**config.mk**
```make
export PLATFORM = ihp-sg13g2
export DESIGN_NAME = reg_file_sb
export DESIGN_NICKNAME = d
export VERILOG_FILES = /design/src/rtl/reg_file_sb.sv
export SDC_FILE = /design/constraint.sdc
export NUM_CORES = 1
export LEC_CHECK = 0
export BUFFER_PORTS_ARGS = -buffer_cell sg13g2_buf_1
export CAP_MARGIN = 25
export CORE_MARGIN = 20
export CORE_UTILIZATION = 25
export CTS_CLUSTER_DIAMETER = 100
export DETAILED_ROUTE_END_ITERATION = 10
export PLACE_DENSITY_LB_ADDON = 0.15
export SYNTH_ARGS = -nofsm -noshare
export SYNTH_HDL_FRONTEND = slang
export SYNTH_SLANG_ARGS = --single-unit
export TNS_END_PERCENT = 30
```
**constraint.sdc**
```tcl
create_clock -name CLK -period 5.6 [get_ports CLK]
set_clock_uncertainty 0.2 [all_clocks]
set_input_delay 1.12 -clock CLK [delete_from_list [all_inputs] [get_ports CLK]]
set_output_delay 1.12 -clock CLK [all_outputs]
set_load 0.005 [all_outputs]
```
**src/rtl/reg_file_sb.sv**
```systemverilog
// reg_file_sb: parametrised register file with a write-pending scoreboard.
//
// Holds 2**ADDR_WIDTH registers of DATA_WIDTH bits. There are two combinational
// read ports and one write port that updates on the rising clock edge.
// Per register, a busy bit records that a write has been issued upstream but
// has not yet landed, so the decode stage can detect read-after-write hazards.
//
// Ports:
//   CLK          clock; all state updates on posedge
//   RESET        asynchronous active-high reset; clears data, busy bits and count
//   WRITEDATA    data to write
//   WRITEREG     write address
//   WRITEENABLE  write strobe
//   READREG1/2   read addresses
//   REGOUT1/2    read data (combinational; forwarded from WRITEDATA when BYPASS)
//   BUSYSET      mark BUSYREG as pending
//   BUSYREG      register to mark pending
//   BUSY1/2      pending-write flag for READREG1/2 (combinational)
//   BUSYCOUNT    registered population count of the busy vector
//
// Parameters:
//   BYPASS   1'b1: a same-cycle write is forwarded to the read ports and clears BUSYn
//   ZERO_REG 1'b1: register 0 reads as zero and ignores writes and busy-set
module reg_file_sb #(
  parameter int DATA_WIDTH = 8,
  parameter int ADDR_WIDTH = 3,
  parameter bit BYPASS     = 1'b1,
  parameter bit ZERO_REG   = 1'b0
) (
  input  logic                  CLK,
  input  logic                  RESET,
  input  logic [DATA_WIDTH-1:0] WRITEDATA,
  input  logic [ADDR_WIDTH-1:0] WRITEREG,
  input  logic                  WRITEENABLE,
  input  logic [ADDR_WIDTH-1:0] READREG1,
  input  logic [ADDR_WIDTH-1:0] READREG2,
  output logic [DATA_WIDTH-1:0] REGOUT1,
  output logic [DATA_WIDTH-1:0] REGOUT2,
  input  logic                  BUSYSET,
  input  logic [ADDR_WIDTH-1:0] BUSYREG,
  output logic                  BUSY1,
  output logic                  BUSY2,
  output logic [ADDR_WIDTH:0]   BUSYCOUNT
);

  localparam int N = 2 ** ADDR_WIDTH;
  localparam logic [ADDR_WIDTH-1:0] ZERO_ADDR = {ADDR_WIDTH{1'b0}};
  localparam logic [DATA_WIDTH-1:0] ZERO_DATA = {DATA_WIDTH{1'b0}};

  logic [DATA_WIDTH-1:0] regs_r [N];
  logic [N-1:0]          busy_r;
  logic [N-1:0]          busy_next_s;
  logic [ADDR_WIDTH:0]   busy_count_r;

  logic                  write_ok_s;
  logic                  set_ok_s;
  logic                  fwd1_s;
  logic                  fwd2_s;
  logic [DATA_WIDTH-1:0] rd1_s;
  logic [DATA_WIDTH-1:0] rd2_s;
  logic                  busy1_s;
  logic                  busy2_s;

  // Number of set bits; sized so that an all-busy vector (N) fits without wrapping.
  function automatic logic [ADDR_WIDTH:0] popcount(input logic [N-1:0] v);
    logic [ADDR_WIDTH:0] c;
    c = {(ADDR_WIDTH+1){1'b0}};
    for (int i = 0; i < N; i++) begin
      c = c + {{ADDR_WIDTH{1'b0}}, v[i]};
    end
    return c;
  endfunction

  // Qualify write and busy-set strobes: both are ignored during reset and,
  // with ZERO_REG, whenever they target register 0.
  always_comb begin
    write_ok_s = 1'b0;
    set_ok_s   = 1'b0;
    if (RESET) begin
      write_ok_s = 1'b0;
      set_ok_s   = 1'b0;
    end else begin
      write_ok_s = WRITEENABLE & ~(ZERO_REG & (WRITEREG == ZERO_ADDR));
      set_ok_s   = BUSYSET     & ~(ZERO_REG & (BUSYREG  == ZERO_ADDR));
    end
  end

  // Next busy vector: the write clears first, then the set is applied so that
  // a new producer issued on the same edge keeps the register pending.
  always_comb begin
    busy_next_s = busy_r;
    if (write_ok_s) begin
      busy_next_s[WRITEREG] = 1'b0;
    end else begin
      busy_next_s[WRITEREG] = busy_r[WRITEREG];
    end
    if (set_ok_s) begin
      busy_next_s[BUSYREG] = 1'b1;
    end else begin
      busy_next_s[BUSYREG] = busy_next_s[BUSYREG];
    end
  end

  // Read ports: array read, optional forwarding of the in-flight write, zero-register override.
  always_comb begin
    fwd1_s  = BYPASS & write_ok_s & (WRITEREG == READREG1);
    fwd2_s  = BYPASS & write_ok_s & (WRITEREG == READREG2);
    rd1_s   = regs_r[READREG1];
    rd2_s   = regs_r[READREG2];
    busy1_s = busy_r[READREG1];
    busy2_s = busy_r[READREG2];
    // A forwarded value is valid this cycle, so the hazard flag drops even if
    // the same register is re-marked busy on the coming edge.
    if (fwd1_s) begin
      rd1_s   = WRITEDATA;
      busy1_s = 1'b0;
    end else begin
      rd1_s   = regs_r[READREG1];
      busy1_s = busy_r[READREG1];
    end
    if (fwd2_s) begin
      rd2_s   = WRITEDATA;
      busy2_s = 1'b0;
    end else begin
      rd2_s   = regs_r[READREG2];
      busy2_s = busy_r[READREG2];
    end
    if (ZERO_REG && (READREG1 == ZERO_ADDR)) begin
      rd1_s   = ZERO_DATA;
      busy1_s = 1'b0;
    end else begin
      rd1_s   = rd1_s;
      busy1_s = busy1_s;
    end
    if (ZERO_REG && (READREG2 == ZERO_ADDR)) begin
      rd2_s   = ZERO_DATA;
      busy2_s = 1'b0;
    end else begin
      rd2_s   = rd2_s;
      busy2_s = busy2_s;
    end
  end

  // State update: register array, busy vector and its registered count.
  always_ff @(posedge CLK or posedge RESET) begin
    if (RESET) begin
      for (int i = 0; i < N; i++) begin
        regs_r[i] <= ZERO_DATA;
      end
      busy_r       <= {N{1'b0}};
      busy_count_r <= {(ADDR_WIDTH+1){1'b0}};
    end else begin
      if (write_ok_s) begin
        regs_r[WRITEREG] <= WRITEDATA;
      end
      busy_r       <= busy_next_s;
      busy_count_r <= popcount(busy_next_s);
    end
  end

  assign REGOUT1   = rd1_s;
  assign REGOUT2   = rd2_s;
  assign BUSY1     = busy1_s;
  assign BUSY2     = busy2_s;
  assign BUSYCOUNT = busy_count_r;

endmodule

```
======== Word-level counts from Yosys, hierarchy flattened ========
Index checks and enable logic that the tools add are counted.
word-level totals
  flip-flop bits (word level) ............. 76
  input port bits ......................... 24
  output and inout bits ................... 22
  logic and storage cells ................. 71
operators by class
  add/subtract/negate cells ............... 7
  magnitude comparators ................... 10
  eq/ne operators ......................... 2
  mux-type cells .......................... 31
  bitwise operators ....................... 8
  reductions and logical operators ........ 3
operators by type and width
  kind                                                                count
  two-way mux 8 bit                                                   9
  bitwise mux 64 bit                                                  1
  binary-select mux 8 bit (select 3 bit)                              2
  demux 8 bit (select 3 bit)                                          1
  adder 4 x 1 -> 4 bit                                                4
  bitwise mux 8 bit                                                   2
  less-than comparator 3 x 4 -> 1 bit (second input constant)         4
  binary-select mux 1 bit (select 3 bit)                              4
  greater-or-equal comparator 4 bit (second input constant)           3
  NOT 3 -> 4 bit                                                      3
  two-way mux 1 bit                                                   10
  AND 8 bit                                                           1
  NOT 8 bit                                                           1
  OR 8 bit                                                            1
  demux 1 bit (select 3 bit)                                          2
  equality test 3 bit                                                 2
  greater-or-equal comparator 3 x 1 -> 1 bit (second input constant)  2
  adder 3 x 1 -> 4 bit                                                1
  less-than comparator 4 x 1 -> 1 bit (second input constant)         1
  adder 2 x 1 -> 3 bit                                                1
  logical AND 1 bit                                                   3
  adder 1 x 1 -> 2 bit                                                1
  AND 1 bit                                                           2

======== Depth between registers and ports, before layout ========
Gate-level depths: netlist of the first run.
  depth in word-level cells ............... 18
  mapped depth ............................ 12
  gate-level depth less buffers ........... 9

======== Worst setup path before layout of the first run ========
No wires, ideal clock.
  kind .................................... input -> output
  start point ............................. in READREG1[0]
  end point ............................... out BUSY1
  arrival time ............................ 2,292 ps
  required time ........................... 4,280 ps
  setup slack ............................. 1,988 ps
  stages on the path ...................... 5
  path buffers ............................ 2
  path through ............................ buf_1 -> buf_1 -> mux4_1 -> mux2_1 -> and2_1
on the way
  longest elaborated chain between the ends .. 3
  elaborated cells on any way between the ends .. 5
  classes of those cells .................. eq/ne (1); mux (3); bitwise (1)
RTL lines
  item                                                                           RTL line  text
  start: declaration                                                             35        input logic [ADDR_WIDTH-1:0] READREG1,
  binary-select mux 1 bit (select 3 bit) or equality test 3 bit (tied branches)  119, 106
  two-way mux 1 bit (not written as such) or AND 1 bit (tied branches)           119, 106
  two-way mux 1 bit (*)                                                          114       if (fwd1_s) begin
  end: declaration                                                               41        output logic BUSY1,
Mark *: on every way between the ends. The rest lies on a longest branch, timed or not. The select of a mux whose other input is x is not followed.

======== Worst setup path after layout of the first run ========
  start point ............................. in READREG1[0]
  end point ............................... out REGOUT1[2]
on the way
  longest elaborated chain between the ends .. 5
  elaborated cells on any way between the ends .. 7
  classes of those cells .................. eq/ne (1); mux (4); bitwise (2)
RTL lines
  item                                                   RTL line  text
  NOT 3 -> 4 bit (not written as such)                   118       rd1_s = regs_r[READREG1];
  binary-select mux 8 bit (select 3 bit)                 118
  two-way mux 8 bit (not written as such) (2 in series)  118
  two-way mux 8 bit (*)                                  114
  end: declaration                                       37        output logic [DATA_WIDTH-1:0] REGOUT1,
Marked as above.

==> results of run 1 <==
## per-layer routing
metal	GRT usage (%)	vias up	part of all wire, %
Metal5	0	-	0
Metal4	0.171	0	1.6
Metal3	9.25	40	48
Metal2	11.8	1546	50
Metal1	-	1672	-
## report_power, final
| group | total, mW | internal [mW] | switching, mW |
|---|---|---|---|
| sequential | 0.963 | 0.902 | 0.0605 |
| clock | 0.618 | 0.429 | 0.187 |
| combinational | 0.356 | 0.196 | 0.160 |
| total | 1.94 | 1.53 | 0.408 |
## sequential cells by signal (all words and copies together) (netlist names)
signal,count
regs_r,64
busy_r,8
BUSYCOUNT,4
## worst paths after layout
kind,slack [ns],from,depth (start not counted),endpoint
hold reg to reg,0.13,regs_r[58],1,regs_r[58]
setup / recovery,1.68,READREG1[0],9,REGOUT1[2]
min in group asynchronous,1.07,RESET,2,busy_r[7]
max in group asynchronous,3.11,RESET,7,regs_r[39]
hold / removal,0.13,regs_r[58],1,regs_r[58]
setup reg to reg,3.66,busy_r[0],10,BUSYCOUNT[1]
## stage by stage
step | setup slack, ns | hold slack, ns | cells | util (%)
finish | 1.68 | 0.128 | 461 | 29.0
global route | 1.52 | 0.141 | 461 | 29.0
CTS | 1.65 | 0.131 | 461 | 29.0
detailed placement | 1.66 | 0.120 | 440 | 26.6
global placement | 1.72 | 0.120 | 440 | 26.6
floorplan | 1.99 | 0.108 | 387 | -
## kinds of logic (layout without fill, tap and decap cells)
logic type / after synthesis / after routing / share of synthesized area [%]
mux: 103 / 103 / 31.1
xor+xnor: 12 / 12 / 2.10
compound gates: 51 / 51 / 5.89
simple gates: 89 / 89 / 10.4
buf+inv: 56 / 130 / 5.70
flops: 76 / 76 / 44.8
## area by class of cell
type	count	area (sq um)
Fill cell	2118	23000
Multi-Input combinational cell	255	4110
Sequential cell	76	3720
Clock buffer	17	749
Timing Repair Buffer	94	682
Inverter	15	81.6
Clock inverter	4	21.8
## cell usage in the layout, fill, tap and decap left out, types with 12 or more instances in the layout
| cell | netlist | final |
|---|---|---|
| mux2_1 | 67 | 67 |
| nor2b_1 | 18 | 18 |
| buf_16 | 0 | 16 |
| xnor2_1 | 12 | 12 |
| a21oi_1 | 37 | 37 |
| dfrbpq_1 | 76 | 76 |
| nor2_1 | 20 | 20 |
| mux4_1 | 36 | 36 |
| buf_1 | 28 | 94 |
| inv_1 | 15 | 19 |
==> summary.md, run 1 <==
| Metric | Value |
|---|---|
| Root Driver | buf_8 |
| First-pass GRT wire length | 27700 microns |
| Core box area | 32300 sq um |
| Die Wd | 222 microns |
| Vias | 3258 |
| Final nets | 483 |
| Row Count | 47 |
| Min Tclk post-route | 3.92 ns |
| CP Capture Type | output port |
| Worst Hold Class | reg2reg |
| Synth area leader | dfrbpq_1 |
| Area after DPL | 8600 sq um |
| CP Cell Sequence | buf_1 > buf_1 > xnor2_1 > nand4_1 > buf_1 > buf_1 > nor2_1 > a21oi_1 > buf_1 |
| Synth warn | 1 |
| Resized Gates After CTS | 0 |
| P_leak | 1490 nW |
| Clock-pin slew on the worst setup and hold paths | 0.03 ns |
| Largest net degree at the start of global routing | 17 |
| Post-Synthesis Mean Instance Area | 21.5 sq um |
| ANT cells | 0 |
| Max clock buf depth | 2 |
| GRT Util Overall | 5.23% |
| Syn Inst Count | 387 |
| PwrDens | 207 nW/um^2 |
| Metal3 WL post-DR | 9130 microns |
| Cell area after synthesis | 8310 sq um |
| DR DRC count | 0 |
| Setup bufs post-CTS | 0 |
| Synth Register Bits | 76 |
| Synth-to-layout area growth | 12.8% |
| Clk sink count | 76 |
| # port buffers | 45 |
| GPL Wtd Cong | 0.500 |
| Worst skew pair latency | 0.29 ns |
| Peak per-stage delay on the critical path | 0.34 ns |
| Net Count, Synth | 411 |
| Final hold vios | 0 |
| WP buf/inv | 5 |
| Post-DP HPWL | 14100 microns |
| CP required | 4.28 ns |
| Vias in the first global route | 3563 |
| Htree depth | 4 |
| Synth area leaders | dfrbpq_1, mux4_1, mux2_1, a21oi_1, buf_1 |
| Post-route ant nets | 0 |
| Slew Limit Fails | 0 |
| Setup TNS | 0 ns |
| WL/cell | 41.1 microns |
| Cts hold-fix bufs | 0 |
| Final setup violation count | 0 |
| Iteration count of the initial detailed-routing pass | 4 |
| CP arrival | 2.60 ns |
| Status | complete, but fails checks |
| Metal4 WL post-DR | 301 microns |
| VDD IR max | 2.78 mV |
| Final Cycle Share | 69.9% |
| CTS tree | built |
| Die H | 222 microns |
| Worst relative slew slack | 81.4% |
| Peak Freq | 255 MHz |
| Failing checks | max-fanout violations |
| Crit path max fanout | 8 |
| WL final | 18900 microns |
| Cell mode on critical path | buf_1 |
| Share of cells above drive strength 1 | 4.34% |
| Share of the synthesized area in the top cell type | 44.8% |
| Unrepaired setup endpoints after global routing | no |
| I/O pin count | 46 |
| Max-fanout violation count | 1 |
| TritonCTS Buffers | 17 |
| Ys flop type | dfrbpq_1 |
| Vias per cell | 7.07 |
| Yosys cell types | 30 |
| Die ar. | 49400 sq um |
| Sequential fraction of the synthesis area | 44.8% |
| Antenna violations before repair | 0 |
| Tot Pwr | 1.94 mW |
| # Taps | 0 |
| Max cap viols | 0 |
| Most frequent cell after synthesis | dfrbpq_1 |
| Synth cell count leaders | dfrbpq_1, mux2_1, a21oi_1 |
| Grt ovf | 0 |
| Slowest CP cell | buf_1 |
| Initial core utilization | 25.7% |
| CP Class | in2out |
| Initial DRC Count | 170 |
| Wl on Metal2 | 9510 microns |
| Startpoint Class | primary input |
| Worst-margin pin slew | 0.466 ns |
| Crit-path leading delay family | buffers and inverters |
| Final instance area | 9370 sq um |
Note: power is estimated with default switching activity, not from simulation.
==> run 2: changes to the inputs <==
==> constraint.sdc (replaced) <==
create_clock -name CLK -period 3.7 [get_ports CLK]
set_clock_uncertainty 0.2 [all_clocks]
set_input_delay 0.74 -clock CLK [delete_from_list [all_inputs] [get_ports CLK]]
set_output_delay 0.74 -clock CLK [all_outputs]
set_load 0.005 [all_outputs]
==> summary.md, run 2 (synthesis results as in run 1) <==
| Metric | Value |
|---|---|
| CTS tree | built |
| Setup TNS | 0 ns (unchanged) |
| Min Tclk post-route | 3.02 ns |
| Post-route ant nets | 0 (unchanged) |
| Clock-pin slew on the worst setup and hold paths | 0.03 ns (about the same) |
| VDD IR max | 1.88 mV (-32%) |
| CP Class | in2out |
| Comb pwr share | 18.3% (about the same) |
| Share of cells above drive strength 1 | 4.74% (+0.40 points) |
| Setup bufs post-CTS | 0 (unchanged) |
| Largest net degree at the start of global routing | 17 (unchanged) |
| Final Cycle Share | 81.7% |
| Peak per-stage delay on the critical path | 0.50 ns (+0.16 ns) |
| Clock Power Share | 31.9% (about the same) |
| Post-DP HPWL | 14100 microns (-0.57%) |
| P_leak | 1480 nW (-0.61%) |
| # port buffers | 45 (unchanged) |
| GPL Wtd Cong | 0.494 (-1.2%) |
| Initial DRC Count | 142 (-16%) |
| Worst skew pair latency | 0.29 ns (about the same) |
| First-pass GRT wire length | 27500 microns (-0.55%) |
| Final hold vios | 0 (unchanged) |
| Metal4 WL post-DR | 194 microns (-36%) |
| Core box area | 32300 sq um (unchanged) |
| Max clock buf depth | 2 (unchanged) |
| Vias in the first global route | 3586 (+0.65%) |
| WP buf/inv | 4 (-1) |
| Startpoint Class | primary input |
| Cell mode on critical path | buf_1 |
| Commonest cells after routing, fill and taps aside | buf_1, dfrbpq_1, mux2_1, a21oi_1, mux4_1 |
| Vias per cell | 7.01 (-0.83%) |
| Failing checks | max-fanout violations |
| Worst Hold Class | reg2reg |
| ANT cells | 0 (unchanged) |
| Max reg flops | 64 (unchanged) |
| CP Cell Sequence | buf_1 > buf_1 > xnor2_1 > nand4_1 > buf_1 > nor2_1 > a21oi_1 > buf_1 |
| Root Driver | buf_8 |
| Metal3 WL post-DR | 8520 microns (-6.7%) |
| Htree depth | 4 (unchanged) |
| Wl on Metal2 | 9700 microns (+2.1%) |
| Clk sink count | 76 (unchanged) |
| WL final | 18400 microns (-2.7%) |
| P_sw | 622 uW (+52%) |
| Largest reg by FF count | regs_r |
| Final instance area | 9390 sq um (+0.27%) |
| Max-fanout violation count | 1 (unchanged) |
| DR DRC count | 0 (unchanged) |
| Internal power | 2.31 mW (+51%) |
| Grt ovf | 0 (unchanged) |
| Unrepaired setup endpoints after global routing | no |
| GRT Util Overall | 5.14% (-0.089 points) |
| Status | complete, but fails checks |
| Hold slack | 0.129 ns (+0.00129 ns) |
| Share of power burned in registers | 49.8% (about the same) |
| Initial core utilization | 25.7% (unchanged) |
| Crit-path leading delay family | buffers and inverters |
| Area after DPL | 8620 sq um (+0.30%) |
| Die H | 222 microns (unchanged) |
| Commonest non-fill, non-tap cell in the layout | buf_1 |
| WL/cell | 39.7 microns (-3.4%) |
| # Taps | 0 (unchanged) |
| CP required | 2.76 ns (-1.52 ns) |
| Slew Limit Fails | 0 (unchanged) |
| Final nets | 486 (+0.62%) |
| Row Count | 47 (unchanged) |
| Peak Freq | 331 MHz |
| Max cap viols | 0 (unchanged) |
| Iteration count of the initial detailed-routing pass | 4 (unchanged) |
| CP arrival | 2.08 ns (-0.52 ns) |
| PwrDens | 312 nW/um^2 (+51%) |
| Die Wd | 222 microns (unchanged) |
| Synth-to-layout area growth | 13.1% |
| Fill cell count | 2144 (+1.2%) |
| Antenna violations before repair | 0 (unchanged) |
| Crit path max fanout | 8 (unchanged) |
| Cts hold-fix bufs | 0 (unchanged) |
| Final setup violation count | 0 (unchanged) |
| Die ar. | 49400 sq um (unchanged) |
| Sw frac | 21.2% (+0.13 points) |
| Vias | 3252 (-0.18%) |
| I/O pin count | 46 (unchanged) |
| Resized Gates After CTS | 0 (unchanged) |
| CP Capture Type | output port |
| TritonCTS Buffers | 17 (unchanged) |
| Worst-margin pin slew | 0.551 ns (+0.0856 ns) |
| Slowest CP cell | nand4_1 |
| Worst relative slew slack | 78.0% (-3.4 points) |
==> run 2: final timing paths <==
check / from / end / slack [ns] / cells after the start
worst max-delay path: WRITEREG[0] / REGOUT2[6] / 0.68 / 8
worst min-delay path: regs_r[28] / regs_r[28] / 0.13 / 1
worst max register to register: busy_r[1] / BUSYCOUNT[1] / 1.67 / 10
worst min register to register: regs_r[28] / regs_r[28] / 0.13 / 1
max in group asynchronous: RESET / regs_r[24] / 1.89 / 5
min in group asynchronous: RESET / regs_r[61] / 0.84 / 3
==> run 2: cell type report <==
class                      instances  area, sq um  share of cell area (%)
timing repair buffer              97          708                    7.53
inverter                          15         81.6                   0.869
multi-input combinational        255         4110                    43.8
sequential                        76         3720                    39.6
clock inverter                     4         21.8                   0.232
clock buffer                      17          749                    7.98
==> run 2: power by group through the flow <==
stage                     combinational, mW  clock (mW)  sequential (mW)
final                                 0.536       0.938             1.46
after global routing                  0.591       0.982             1.48
after CTS                             0.545       0.949             1.47
after detailed placement              0.540           0             1.47
after global placement                0.539           0             1.47
after floorplan                       0.419           0             1.44
==> run 2: metrics by stage <==
step | power (mW) | instances | util (%) | setup WS, ns
finish | 2.94 | 464 | 29.1 | 0.676
detailed placement | 2.01 | 443 | 26.7 | 0.586
global placement | 2.01 | 443 | 26.7 | 0.625
floorplan | 1.85 | 387 | - | 0.848
global route | 3.06 | 464 | 29.1 | 0.465
CTS | 2.96 | 464 | 29.1 | 0.584
==> run 2: worst register-to-register path, delay by kind of cell, from the launching register on <==
family                 cells  stage delay, ns
AND/OR/NAND/NOR            6            0.77
AO/OA/AOI/OAI              2            0.39
flip-flops                 1            0.24
buffers and inverters      1            0.18
multiplexers               1            0.13
==> run 2: metal layers <==
| layer | up-vias | global-route usage [%] | share of wire (%) |
|---|---|---|---|
| Metal1 | 1676 | - | - |
| Metal2 | 1547 | 12.4 | 53 |
| Metal3 | 29 | 8.57 | 46 |
| Metal4 | 0 | 0 | 1.1 |
| Metal5 | - | 0 | 0 |
==> run 3: changes to the inputs <==
==> constraint.sdc (replaced) <==
create_clock -name CLK -period 2.5 [get_ports CLK]
set_clock_uncertainty 0.2 [all_clocks]
set_input_delay 0.5 -clock CLK [delete_from_list [all_inputs] [get_ports CLK]]
set_output_delay 0.5 -clock CLK [all_outputs]
set_load 0.005 [all_outputs]
==> summary.md, run 3 (synthesis results as in run 1) <==
| Metric | Value |
|---|---|
| Largest net degree at the start of global routing | 17 (unchanged) |
| Sw frac | 21.2% (+0.042 points) |
| Commonest cells after routing, fill and taps aside | buf_1, dfrbpq_1, mux2_1, a21oi_1, mux4_1 |
| Initial DRC Count | 130 (-8.5%) |
| Crit path from | READREG2[0] |
| WP buf/inv | 3 (-1) |
| R2r startpoint | busy_r[1] |
| CP Capture Type | output port |
| Die H | 222 microns (unchanged) |
| Row Count | 47 (unchanged) |
| TritonCTS Buffers | 17 (unchanged) |
| Worst Hold Launch | regs_r[28] |
| Core box area | 32300 sq um (unchanged) |
| CP arrival | 1.60 ns (-0.48 ns) |
| Setup TNS | 0 ns (unchanged) |
| Root Driver | buf_8 |
| I/O pin count | 46 (unchanged) |
| CP Cell Sequence | buf_1 > buf_2 > mux4_1 > nor2b_1 > a21oi_1 > a21oi_1 > buf_1 |
| Unrepaired setup endpoints after global routing | no |
| Worst relative slew slack | 82.8% (+4.8 points) |
| Crit path max fanout | 8 (unchanged) |
| Comb pwr share | 18.8% (+0.5 points) |
| P_leak | 1480 nW (-0.13%) |
| PwrDens | 458 nW/um^2 (+47%) |
| Vias in the first global route | 3624 (+1.1%) |
| Worst skew pair latency | 0.29 ns (about the same) |
| WL final | 18700 microns (+1.5%) |
| GRT Util Overall | 5.18% (+0.040 points) |
| # port buffers | 45 (unchanged) |
| Vias per cell | 6.88 (-1.8%) |
| WL/cell | 38.9 microns (-2.1%) |
| Slowest CP cell | mux4_1 |
| Die Wd | 222 microns (unchanged) |
| Resized Gates After CTS | 0 (unchanged) |
| Dpl ws | -0.0367 ns (-0.622 ns) |
| Startpoint Class | primary input |
| Die ar. | 49400 sq um (unchanged) |
| Final nets | 503 (+3.5%) |
| Final setup violation count | 0 (unchanged) |
| Worst-margin pin slew | 0.431 ns (-0.120 ns) |
| Share of cells above drive strength 1 | 6.86% (+2.1 points) |
| Max clock buf depth | 2 (unchanged) |
| Setup bufs post-CTS | 0 (unchanged) |
| ANT cells | 0 (unchanged) |
| Peak per-stage delay on the critical path | 0.30 ns (-0.20 ns) |
| Peak Freq | 434 MHz |
| Vias | 3310 (+1.8%) |
| Clock-pin slew on the worst setup and hold paths | 0.03 ns (about the same) |
| Worst Hold Class | reg2reg |
| CP Class | in2out |
| DR DRC count | 0 (unchanged) |
| First-pass GRT wire length | 27700 microns (+0.70%) |
| Cts hold-fix bufs | 0 (unchanged) |
| Status | complete, but fails checks |
| P_sw | 927 uW (+49%) |
| Failing checks | max-fanout violations |
| Synth-to-layout area growth | 14.9% |
| Largest reg by FF count | regs_r |
| GPL Wtd Cong | 0.495 (+0.34%) |
| VDD IR max | 6.46 mV (+240%) |
| Crit-path leading delay family | buffers and inverters |
| Final hold vios | 0 (unchanged) |
| Internal power | 3.44 mW (+49%) |
| Max reg flops | 64 (unchanged) |
| Share of power burned in registers | 49.3% (-0.5 points) |
| Slew Limit Fails | 0 (unchanged) |
| Max cap viols | 0 (unchanged) |
| Iteration count of the initial detailed-routing pass | 5 (+1) |
| Commonest non-fill, non-tap cell in the layout | buf_1 |
| Final Cycle Share | 92.2% |
| # Taps | 0 (unchanged) |
| Layout Utilization | 29.5% (+0.46 points) |
| Post-route ant nets | 0 (unchanged) |
| Min Tclk post-route | 2.30 ns |
| Post-DP HPWL | 14300 microns (+1.4%) |
| Clock Power Share | 31.9% (about the same) |
| CTS tree | built |
| Antenna violations before repair | 0 (unchanged) |
| Final worst slack | 0.196 ns (-0.480 ns) |
| Htree depth | 4 (unchanged) |
| CP required | 1.80 ns (-0.96 ns) |
| Max-fanout violation count | 1 (unchanged) |
| Clk sink count | 76 (unchanged) |
| R2R Setup Slk | 0.62 ns (-1.05 ns) |
| Initial core utilization | 25.7% (unchanged) |
| Grt ovf | 0 (unchanged) |
run 3: cell count changes in the layout (fill, tap and decap cells not counted), sizes merged:
cell,change
buf,+17
run 3: worst register-to-register path: cells and delay by family (launching register included):
family	cells	stage delay, ns
buf+inv	2	0.27
simple gates	6	0.77
mux	1	0.14
flops	1	0.23
compound gates	2	0.14
run 3: layout make-up:
class	instances	area, sq um
Sequential cell	76	3720
Timing Repair Buffer	114	856
Multi-Input combinational cell	255	4110
Clock buffer	17	749
Inverter	15	81.6
Clock inverter	4	21.8
Fill cell	2120	22800
run 3: metal layers:
layer	routed length [microns]	vias up	part of all wire, %	global-route usage [%]
Metal1	-	1713	-	-
Metal2	9540	1556	51	12.0
Metal3	8730	41	47	9.00
Metal4	428	0	2.3	0
Metal5	0	-	0	0
run 3: final timing paths:
| kind | to | cells past startpoint |
|---|---|---|
| max | REGOUT2[6] | 7 |
| min | regs_r[28] | 1 |
| max reg2reg | BUSYCOUNT[1] | 11 |
| min reg2reg | regs_r[28] | 1 |
| max in group asynchronous | regs_r[42] | 5 |
| min in group asynchronous | regs_r[24] | 3 |
run 3: stage by stage:
stage          hold slack, ns  power [mW]  cell area (sq um)  std cells
2_1_floorplan           0.108        2.75               8310        387
3_3_place_gp            0.120        3.00               8770        460
3_5_place_dp            0.122        3.00               8770        460
4_1_cts                 0.130        4.41               9540        481
5_1_grt                 0.138        4.55               9540        481
6_report                0.127        4.37               9540        481
run 3: power groups by stage:
stage	registers (mW)	clock network [mW]	logic, mW
6_report	2.16	1.39	0.822
4_1_cts	2.16	1.41	0.838
3_3_place_gp	2.17	0	0.831
3_5_place_dp	2.17	0	0.831
5_1_grt	2.18	1.46	0.907
2_1_floorplan	2.12	0	0.621
